<file path="src/rtl/serial_frame_ctrl.sv">
// Framed full-duplex serial link controller around a parallel-load / shift-right register.
// Optional even parity bit enabled by defining SERIAL_FRAME_PARITY_EN.
module serial_frame_ctrl #(
  parameter int NBITS = 4
) (
  input  logic             i_clk_2,
  input  logic             i_reset,
  input  logic             i_start,
  input  logic [NBITS-1:0] i_data_in,
  input  logic             i_ser_in,
  output logic             o_ser_out,
  output logic             o_busy,
  output logic             o_done,
  output logic [NBITS-1:0] o_rx_data,
  output logic             o_perr
);

  localparam int CW = $clog2(NBITS);

`ifdef SERIAL_FRAME_PARITY_EN
  typedef enum logic [2:0] {S_IDLE, S_START, S_SHIFT, S_PARITY, S_STOP} state_t;
`else
  typedef enum logic [2:0] {S_IDLE, S_START, S_SHIFT, S_STOP} state_t;
`endif

  state_t           r_state, w_state_nxt;
  logic [NBITS-1:0] r_shreg, w_shreg_nxt;
  logic [CW-1:0]    r_count, w_count_nxt;
  logic             r_tx_par, w_tx_par_nxt;
  logic             r_ser_out, w_ser_out_nxt;
  logic [NBITS-1:0] r_rx_data, w_rx_data_nxt;
`ifdef SERIAL_FRAME_PARITY_EN
  logic             r_perr, w_perr_nxt;
`endif

  // ser_out is registered, so it is computed for the state being entered
  always_comb begin
    w_state_nxt   = r_state;
    w_shreg_nxt   = r_shreg;
    w_count_nxt   = r_count;
    w_tx_par_nxt  = r_tx_par;
    w_ser_out_nxt = 1'b1;
    w_rx_data_nxt = r_rx_data;
`ifdef SERIAL_FRAME_PARITY_EN
    w_perr_nxt    = r_perr;
`endif
    case (r_state)
      S_IDLE: begin
        if (i_start) begin
          w_shreg_nxt   = i_data_in;
          w_tx_par_nxt  = ^i_data_in;
          w_count_nxt   = '0;
          w_state_nxt   = S_START;
          w_ser_out_nxt = 1'b0;
        end
      end
      S_START: begin
        w_state_nxt   = S_SHIFT;
        w_ser_out_nxt = r_shreg[0];
      end
      S_SHIFT: begin
        w_shreg_nxt = {i_ser_in, r_shreg[NBITS-1:1]};
        w_count_nxt = r_count + 1'b1;
        if (r_count == CW'(NBITS - 1)) begin
`ifdef SERIAL_FRAME_PARITY_EN
          w_state_nxt   = S_PARITY;
          w_ser_out_nxt = r_tx_par;
`else
          w_state_nxt   = S_STOP;
          w_ser_out_nxt = 1'b1;
          w_rx_data_nxt = w_shreg_nxt;
`endif
        end else begin
          w_ser_out_nxt = w_shreg_nxt[0];
        end
      end
`ifdef SERIAL_FRAME_PARITY_EN
      S_PARITY: begin
        w_perr_nxt    = i_ser_in ^ (^r_shreg);
        w_rx_data_nxt = r_shreg;
        w_state_nxt   = S_STOP;
      end
`endif
      S_STOP: begin
        w_state_nxt = S_IDLE;
      end
      default: begin
        w_state_nxt = S_IDLE;
      end
    endcase
  end

  always_ff @(posedge i_clk_2) begin
    if (i_reset) begin
      r_state   <= S_IDLE;
      r_shreg   <= '0;
      r_count   <= '0;
      r_tx_par  <= 1'b0;
      r_ser_out <= 1'b1;
      r_rx_data <= '0;
`ifdef SERIAL_FRAME_PARITY_EN
      r_perr    <= 1'b0;
`endif
    end else begin
      r_state   <= w_state_nxt;
      r_shreg   <= w_shreg_nxt;
      r_count   <= w_count_nxt;
      r_tx_par  <= w_tx_par_nxt;
      r_ser_out <= w_ser_out_nxt;
      r_rx_data <= w_rx_data_nxt;
`ifdef SERIAL_FRAME_PARITY_EN
      r_perr    <= w_perr_nxt;
`endif
    end
  end

  assign o_ser_out = r_ser_out;
  assign o_busy    = (r_state != S_IDLE);
  assign o_done    = (r_state == S_STOP);
  assign o_rx_data = r_rx_data;
`ifdef SERIAL_FRAME_PARITY_EN
  assign o_perr    = r_perr;
`else
  assign o_perr    = 1'b0;
`endif

endmodule

</file>
<file path="config.mk">
export PLATFORM = ihp-sg13g2
export DESIGN_NAME = serial_frame_ctrl
export DESIGN_NICKNAME = d
export VERILOG_FILES = /design/src/rtl/serial_frame_ctrl.sv
export SDC_FILE = /design/constraint.sdc
export NUM_CORES = 1
export LEC_CHECK = 0
export BUFFER_PORTS_ARGS = -buffer_cell sg13g2_buf_2
export CORE_AREA = 18 18 81 84
export CTS_CLUSTER_SIZE = 8
export DETAILED_ROUTE_END_ITERATION = 16
export DIE_AREA = 0 0 99 102
export GPL_TIMING_DRIVEN = 0
export SLEW_MARGIN = 5
export SYNTH_ARGS = -nofsm -noshare
export SYNTH_HDL_FRONTEND = slang
export SYNTH_SLANG_ARGS = --single-unit
</file>
<file path="constraint.sdc">
create_clock -name i_clk_2 -period 0.8 [get_ports i_clk_2]
set_input_delay 0.04 -clock i_clk_2 [delete_from_list [all_inputs] [get_ports i_clk_2]]
set_output_delay 0.04 -clock i_clk_2 [all_outputs]
set_load 0.005 [all_outputs]
</file>
=== Word level (Yosys, flattened, before mapping) ===
Index checks and enable logic that the tools add are counted.

* Add/subtract/negate cells: 1
* Equality and inequality tests: 6
* Muxes and demuxes: 10
* Reductions and logical operators: 6

{| class="wikitable"
|+ Operators with widths
! operator !! count
|-
| 3-bit one-hot mux with 3 select lines || 1
|-
| 4-bit one-hot mux with 2 select lines || 1
|-
| 3-bit by 2-bit == test with 1-bit output, second input constant || 2
|-
| 3-bit 2-to-1 mux || 2
|-
| 2-bit AND reduction || 3
|-
| 4-bit 2-to-1 mux || 1
|-
| 2-bit inequality test, second input constant || 2
|-
| 2-bit one-hot mux with 2 select lines || 1
|-
| 3-bit by 1-bit == test with 1-bit output, second input constant || 1
|-
| 3-bit logical NOT || 1
|-
| 1-bit one-hot mux with 3 select lines || 1
|-
| 3-bit nonzero test || 1
|-
| 2-bit by 1-bit adder with 2-bit output, second input constant || 1
|-
| 2-bit == test, second input constant || 1
|-
| 1-bit 2-to-1 mux || 2
|-
| 2-bit 2-to-1 mux || 1
|-
| 2-bit nonzero test || 1
|}

* Register bits after elaboration: 14
* Bits of input ports: 8
* Output and inout port bits: 8
* Logic and storage cells: 28

=== Logic depth before layout (Yosys ltp) ===
Gate-level depths: netlist of the first run.

* Depth in word-level cells: 3
* Depth in mapped cells: 4
* Mapped depth without buffers: 3

=== Worst setup path after synthesis of the first run ===
OpenSTA, ideal clock, no wires.

* Path type: register -> register
* Start point: reg r_state[1]
* End point: reg r_rx_data[0], in the netlist o_rx_data[0]
* Library setup time: 0.126 ns
* Arrival time: 0.668 ns
* Required time: 0.674 ns
* Slack: 0.006 ns
* Stages on the path, launching flop included: 5
* Path buffers: 1
* Clock period less this slack: 0.794 ns
* Cells stage by stage: dfrbpq_1 -> buf_16 -> nor2b_2 -> nand3_1 -> a21oi_1

* Cells in the longest elaborated chain, start to end: 2

{| class="wikitable"
|+ Ends and longest elaborated chain
! element !! line !! source
|-
| from (decl) || 26 || <nowiki>state_t r_state, w_state_nxt;</nowiki>
|-
| from (signal assigned) || 105 || <nowiki>r_state <= w_state_nxt;</nowiki>
|-
| 3-bit by 2-bit == test with 1-bit output || 47 || <nowiki>case (r_state)</nowiki>
|-
| 2-bit AND reduction (no source line) || -- ||
|-
| to (signal assigned) || 110 || <nowiki>r_rx_data <= w_rx_data_nxt;</nowiki>
|-
| to (decl) || 31 || <nowiki>logic [NBITS-1:0] r_rx_data, w_rx_data_nxt;</nowiki>
|}

Every way passes these cells.
A chain may end at the register's enable or synchronous reset.

=== Worst setup path after layout of the first run ===
* Start point: reg r_state[1]
* End point: reg r_count[0]

* Cells in the longest elaborated chain, start to end: 3
* Elaborated cells between the ends (all ways): 6
* Those cells by class: 2 x eq/ne; 1 x mux; 3 x reduce/logical

{| class="wikitable"
|+ Ends and longest elaborated chain
! element !! line !! source
|-
| 3-bit by 2-bit == test with 1-bit output or 3-bit logical NOT (tied branches) || 47 ||
|-
| 2-bit nonzero test (no source line) or 2-bit inequality test (tied branches) || -- ||
|-
| 2-bit AND reduction (no source line) || -- ||
|-
| to (signal assigned) || 107 || <nowiki>r_count <= w_count_nxt;</nowiki>
|-
| to (decl) || 28 || <nowiki>logic [CW-1:0] r_count, w_count_nxt;</nowiki>
|}

Parallel ways exist; a longest one is shown, timed or not.

==> summary.txt, run 1 <==
Status
  – Status: finished, violations left
  – Failing checks: negative setup slack

STA
  – Fin Clk Skew: 0.00620 ns
  – Count of pins over their slew limit: 0
  – Crit path time final: 0.837 ns
  – Hold Vio Cnt, Final: 0
  – Period utilization: 105%
  – Hold slack: 0.0177 ns
  – Slew HR: 92.8%
  – Setup slack after layout: -0.0374 ns
  – RSZ-0062 raised after global routing: true
  – Final setup viols: 7
  – Fmax: 1190 MHz
  – Worst slew pin tran: 0.181 ns
  – Max-fanout violation count: 0

Logic synthesis
  – Post-synthesis compound-gate area fraction: 18.5%
  – Mux cell area share after synthesis: 5.59%
  – Yosys top cell area share: 49.1%
  – Yosys warning count: 1
  – Post-synthesis cell type count: 23
  – Simple-Gate Fraction of Synth Area: 18.2%
  – Syn_area_per_cell: 17.3 um2
  – XOR/XNOR Fraction of Synth Area: 0%
  – Syn Inst Count: 75
  – Cell taking the most area after synthesis: dfrbpq_1
  – Seq cells post-synth: 13
  – Synth top area cells: dfrbpq_1 (49%), a21oi_1 (9.1%), o21ai_1 (7.7%), mux2_1 (5.6%), nand3b_1 (3.9%)
  – Main combinational cell family by area after synthesis: compound AO/OA/AOI/OAI gates
  – Post-Syn Area: 1300 um2
  – Sequential fraction of the synthesis area: 49.1%

Global routing
  – GRT Util Overall: 3.86%
  – First-pass GRT wire length: 4150 um
  – Initial antenna violation count: 0
  – Global route overflow: 0
  – Largest net degree at the start of global routing: 9
  – Number of global-route vias before repair: 654

Critical path
  – WP data required: 0.86 ns
  – Critical Path AT: 0.90 ns
  – Worst setup EP type: register
  – Setup CP Type: reg -> reg
  – Worst Setup Start Kind: register
  – Worst Path Max Fanout: 7

Final layout
  – Post-Layout Cell Count: 117
  – Share of layout cells above drive strength 1: 25.6%
  – Multi-input gate area: 559 um2
  – Nets: 126
  – P&R area growth vs syn: 35.1%
  – Commonest non-fill, non-tap cells in the layout: buf_2 (18), tiehi (13), dfrbpq_1 (12)
  – Most common cell after layout, fill and taps aside: buf_2
  – Antenna diodes: 0
  – FF/Latch Area: 639 um2
  – Fillers: 252

Place
  – GPL Wtd Cong: 0.477
  – Post-placement cell count: 104
  – Input/output buffers: 14
  – Detailed placement HPWL: 1870 um

Route
  – 1st-pass router iterations: 4
  – Remaining antenna violation count: 0
  – Avg WL per Cell: 21.9 um
  – DR DRC count: 0
  – Wirelength, routed: 2560 um
  – Routed vias/inst: 5.74
  – Vias: 671
  – Initial DRC Count: 35

Floorplan
  – Starting Density: 32.4%
  – Rows: 17
  – Die Wd: 99 um
  – Die H: 102 um
  – Core Footprint: 4010 um2
  – # IOs: 16
  – Well Taps: 0
  – Die area: 10100 um2

Pwr
  – Max VDD drop: 7350 uV
  – Leakage: 151 nW
  – PwrDens: 769 nW/um2

Clocking
  – Latest clock arrival within the worst-skew pair: 0.18 ns
  – Hold_buf cts: 0
  – Clk slew on worst S/H paths: 0.08 ns
  – TritonCTS Buffers: 3
  – CTS tree: done
  – Max H-tree Level: 1
  – Root Driver: buf_2
  – Clock Sink Count: 13
  – Clock tree buffer depth: 2

Run
  – Max-cap violation count: 0

Hold path
  – Worst Hold Class: in -> reg
-- per-stage QoR --
stage                     total power, mW  util, %  setup WS (ns)  area (um2)  TNS (ns)
final                                1.35     43.7        -0.0374        1750   -0.0953
after global routing                 1.41     43.7         -0.116        1750    -0.979
after CTS                            1.36     43.8        -0.0844        1750    -0.582
after detailed placement             1.09     38.2         -0.349        1530     -3.44
after global placement               1.08     37.7         -0.122        1510    -0.589
after floorplan                      1.04        -        0.00611        1380         0
-- layer usage --
| metal | share of wire [%] | vias up | GRT usage, % | routed length (um) |
|---|---|---|---|---|
| Metal2 | 53 | 311 | 9.87 | 1350 |
| Metal4 | 3.9 | 0 | 0 | 100 |
| Metal3 | 43 | 19 | 5.95 | 1110 |
| Metal5 | 0 | - | 0 | 0 |
| Metal1 | - | 341 | - | - |
-- final timing paths --
check	start	end	slack, ns	cells after the start
setup / recovery	r_state[1]$_SDFFE_PP0P_	r_count[0]$_SDFFE_PP0P_	-0.04	5
setup reg to reg	r_state[1]$_SDFFE_PP0P_	r_count[0]$_SDFFE_PP0P_	-0.04	5
hold reg to reg	o_rx_data[0]$_SDFFE_PP0P_	o_rx_data[0]$_SDFFE_PP0P_	0.32	2
hold / removal	i_reset	r_count[0]$_SDFFE_PP0P_	0.02	2
-- worst max-delay path: stages (launching register included) --
cell,delay [ns]
dfrbpq_2,0.23
buf_16,0.08
nor2b_2,0.16
buf_1,0.11
nand2b_1,0.08
a21oi_2,0.06
-- area by class of cell --
| cell class | count | area share, % |
|---|---|---|
| buffer | 5 | 6.11 |
| clock buffer | 3 | 1.55 |
| clock inverter | 1 | 0.311 |
| inverter | 1 | 0.311 |
| multi-input combinational | 54 | 31.9 |
| sequential | 13 | 36.4 |
| tie | 14 | 5.80 |
| timing repair buffer | 26 | 17.6 |
-- registers in the layout (all words and copies together), names as in the netlist --
| register | count |
|---|---|
| o_rx_data | 4 |
| o_ser_out | 1 |
| r_count | 2 |
| r_shreg | 4 |
| r_state | 2 |
-- cell usage after synthesis --
cell type	number
nand2b_2	1
nand3b_1	4
nand3_1	4
o21ai_1	11
buf_1	2
inv_1	1
buf_16	1
buf_2	1
and2_1	2
buf_8	1
mux2_1	4
a22oi_1	2
nor2b_2	1
tielo	1
nor2_2	1
nand2_1	1
a21oi_1	13
tiehi	1
nor2_1	3
nor2b_1	2
or2_1	1
nand2b_1	4
dfrbpq_1	13
-- cell families after synthesis --
group,Yosys count
compound gates,26
buf+inv,6
flops,13
mux,4
other cells,2
simple gates,24
-- what timing repair did --
action,4_1_cts,5_1_grt
gates resized for setup,14,1
endpoints found under the setup margin,15,14
setup buffers,7,3
pin swaps,12,8
endpoints found under the hold margin,0,0
-- report_power, final --
group	switching [mW]	total, mW	internal [mW]
logic	0.0871	0.211	0.124
registers	0.0147	0.918	0.903
clock network	0.140	0.220	0.0795
(Power assumes the default switching activity.)
==> inputs of run 2 (changes only) <==
--- a/config.mk
+++ b/config.mk
@@ -11,6 +11,7 @@
 export DETAILED_ROUTE_END_ITERATION = 16
 export DIE_AREA = 0 0 99 102
 export GPL_TIMING_DRIVEN = 0
+export SETUP_SLACK_MARGIN = 0.1
 export SLEW_MARGIN = 5
 export SYNTH_ARGS = -nofsm -noshare
 export SYNTH_HDL_FRONTEND = slang
==> run 2 against run 1 <==
Effect of this change:
- the run still ends with negative setup slack unresolved
- global-route usage hardly changed
- count of clock-buffer cells in the layout stayed put
- sequential power hardly changed
- first-iteration DRC count is 94% higher
- die area stayed put
- final area is 1.3% higher
- sequential share of layout area is 0.48 points lower
- final cell count is 5.1% higher
- power is 0.54% lower
- setup slack worse by 0.054 ns
- routed wire length is 0.63% lower
- largest cell class unchanged
- largest power group unchanged
- highest routed layer unchanged
==> summary.txt, run 2 (synthesis gave the netlist of run 1 again) <==
Final layout
  – Share of layout cells above drive strength 1: 27.6% (+2.0 points)
  – FF/Latch Area: 639 um2 (unchanged)
  – P&R area growth vs syn: 36.9%
  – Post-Layout Cell Count: 123 (+5.1%)
  – Multi-input gate area: 561 um2 (+0.32%)
  – Most common cell after layout, fill and taps aside: buf_2
  – Commonest non-fill, non-tap cells in the layout: buf_2 (21), buf_1 (13), tiehi (13)
  – Antenna diodes: 0 (unchanged)
  – Nets: 132 (+4.8%)
  – Fillers: 259 (+2.8%)

Floorplan
  – Well Taps: 0 (unchanged)
  – Rows: 17 (unchanged)
  – Die area: 10100 um2 (unchanged)
  – Core Footprint: 4010 um2 (unchanged)
  – Die Wd: 99 um (unchanged)
  – Die H: 102 um (unchanged)
  – Starting Density: 32.4% (unchanged)
  – # IOs: 16 (unchanged)

STA
  – Max-fanout violation count: 0 (unchanged)
  – Count of pins over their slew limit: 0 (unchanged)
  – Hold Vio Cnt, Final: 0 (unchanged)
  – Slew HR: 92.8% (about the same)
  – RSZ-0062 raised after global routing: true
  – Crit path time final: 0.892 ns (+0.0544 ns)
  – Final setup viols: 15 (+8)
  – Fin Clk Skew: 0.00276 ns (-0.00344 ns)
  – Period utilization: 111% (+6.8 points)
  – Post-Route Setup TNS: -0.964 ns (-0.869 ns)
  – Fmax: 1120 MHz (-6.1%)
  – Worst slew pin tran: 0.180 ns (-0.00111 ns)
  – Setup slack after layout: -0.0918 ns (-0.0544 ns)

Pwr
  – Leakage: 149 nW (-1.6%)
  – PwrDens: 755 nW/um2 (-1.9%)
  – Max VDD drop: 5620 uV (-23%)
  – Pwr Total: 1.34 mW (-0.54%)

Clocking
  – Clock tree buffer depth: 2 (unchanged)
  – TritonCTS Buffers: 3 (unchanged)
  – Clk slew on worst S/H paths: 0.07 ns (about the same)
  – CTS tree: done
  – Latest clock arrival within the worst-skew pair: 0.17 ns (about the same)
  – Clock Sink Count: 13 (unchanged)
  – Max H-tree Level: 1 (unchanged)
  – Root Driver: buf_2

Global routing
  – Number of global-route vias before repair: 704 (+7.6%)
  – Largest net degree at the start of global routing: 9 (unchanged)
  – GRT Util Overall: 3.88% (+0.021 points)
  – Initial antenna violation count: 0 (unchanged)
  – Global route overflow: 0 (unchanged)
  – First-pass GRT wire length: 4250 um (+2.3%)

Critical path
  – Worst Setup Start Kind: register
  – WP data required: 0.86 ns (about the same)
  – Critical Path AT: 0.95 ns (+0.05 ns)
  – Worst-case reg-to-reg path depth: 6 (+1)
  – Reg2reg start: r_state[1]$_SDFFE_PP0P_
  – R2r endpoint: r_count[0]$_SDFFE_PP0P_
  – Setup CP Type: reg -> reg
  – Worst Path Max Fanout: 8 (+1)
  – Reg-to-reg setup timing slack: -0.09 ns (-0.05 ns)
  – Worst setup EP type: register

Hold path
  – Hold wc startpoint: i_ser_in
  – Hold path depth: 3 (+1)
  – Worst Hold Class: in -> reg
  – Worst Hold Endpoint: o_rx_data[3]$_SDFFE_PP0P_

Place
  – Detailed placement HPWL: 1820 um (-2.5%)
  – GPL Wtd Cong: 0.484 (+1.4%)
  – Pre-CTS WS: -0.245 ns (+0.104 ns)
  – Input/output buffers: 14 (unchanged)
  – Post-placement cell count: 104 (unchanged)

Route
  – Initial DRC Count: 68 (+94%)
  – Remaining antenna violation count: 0 (unchanged)
  – Wirelength, routed: 2540 um (-0.63%)
  – Avg WL per Cell: 20.7 um (-5.5%)
  – DR DRC count: 0 (unchanged)
  – Routed vias/inst: 5.28 (-8.0%)
  – Vias: 649 (-3.3%)
  – 1st-pass router iterations: 4 (unchanged)

Run
  – Max-cap violation count: 0 (unchanged)

Status
  – Status: finished, violations left
  – Failing checks: negative setup slack
-- run 2: final cells by class --
class / count / share of cell area (%)
clock inverter: 1 / 0.306
buffer: 5 / 5.21
tie: 14 / 5.72
inverter: 1 / 0.409
multi-input combinational: 54 / 31.6
timing repair buffer: 32 / 19.3
clock buffer: 3 / 1.53
sequential: 13 / 36.0
-- run 2: metrics by stage --
| stage | instance area (um2) | util (%) | hold slack (ns) |
|---|---|---|---|
| after floorplan | 1390 | - | 0.0927 |
| after global placement | 1510 | 37.7 | 0.182 |
| after detailed placement | 1530 | 38.3 | 0.178 |
| after CTS | 1740 | 43.3 | 0.0426 |
| after global routing | 1780 | 44.3 | 0.0554 |
| final | 1780 | 44.3 | 0.0517 |
-- run 2: metal layers --
metal	up-vias	track usage, %	wire length (um)
Metal1	351	-	-
Metal2	286	9.92	1360
Metal3	12	5.98	1100
Metal4	0	0	82
Metal5	-	0	0
-- run 2: worst max-delay path, cell delays in order, from the launching register on --
cell and delay [ns]:
dfrbpq_2 0.23, buf_16 0.08, buf_16 0.06, nor2b_2 0.17, buf_1 0.11, nand2b_1 0.05
a21oi_1 0.07
-- run 2: worst max-delay path by stage --
stage                            start                   endpoint  cells past startpoint
6_report       r_state[1]$_SDFFE_PP0P_    r_count[0]$_SDFFE_PP0P_                      6
5_1_grt        r_state[1]$_SDFFE_PP0P_    r_shreg[3]$_SDFFE_PP0P_                      6
4_1_cts        r_state[1]$_SDFFE_PP0P_  o_rx_data[1]$_SDFFE_PP0P_                      5
3_5_place_dp   r_state[1]$_SDFFE_PP0P_  o_rx_data[0]$_SDFFE_PP0P_                      5
3_3_place_gp   r_state[1]$_SDFFE_PP0P_  o_rx_data[0]$_SDFFE_PP0P_                      4
2_1_floorplan  r_state[1]$_SDFFE_PP0P_  o_rx_data[0]$_SDFFE_PP0P_                      4
-- run 2: power breakdown --
group / switching [mW] / total (mW) / internal [mW]
Clock: 0.128 / 0.207 / 0.0791
Sequential: 0.0150 / 0.920 / 0.905
Combinational: 0.0888 / 0.214 / 0.125
Total: 0.232 / 1.34 / 1.11
-- run 2: timing repair --
item,in CTS,in global routing
hold buffers,1,0
setup buffers,12,2
endpoints found under the setup margin,15,15
resized for setup,10,4
pin swaps,11,9
hold endpoints to repair,2,0
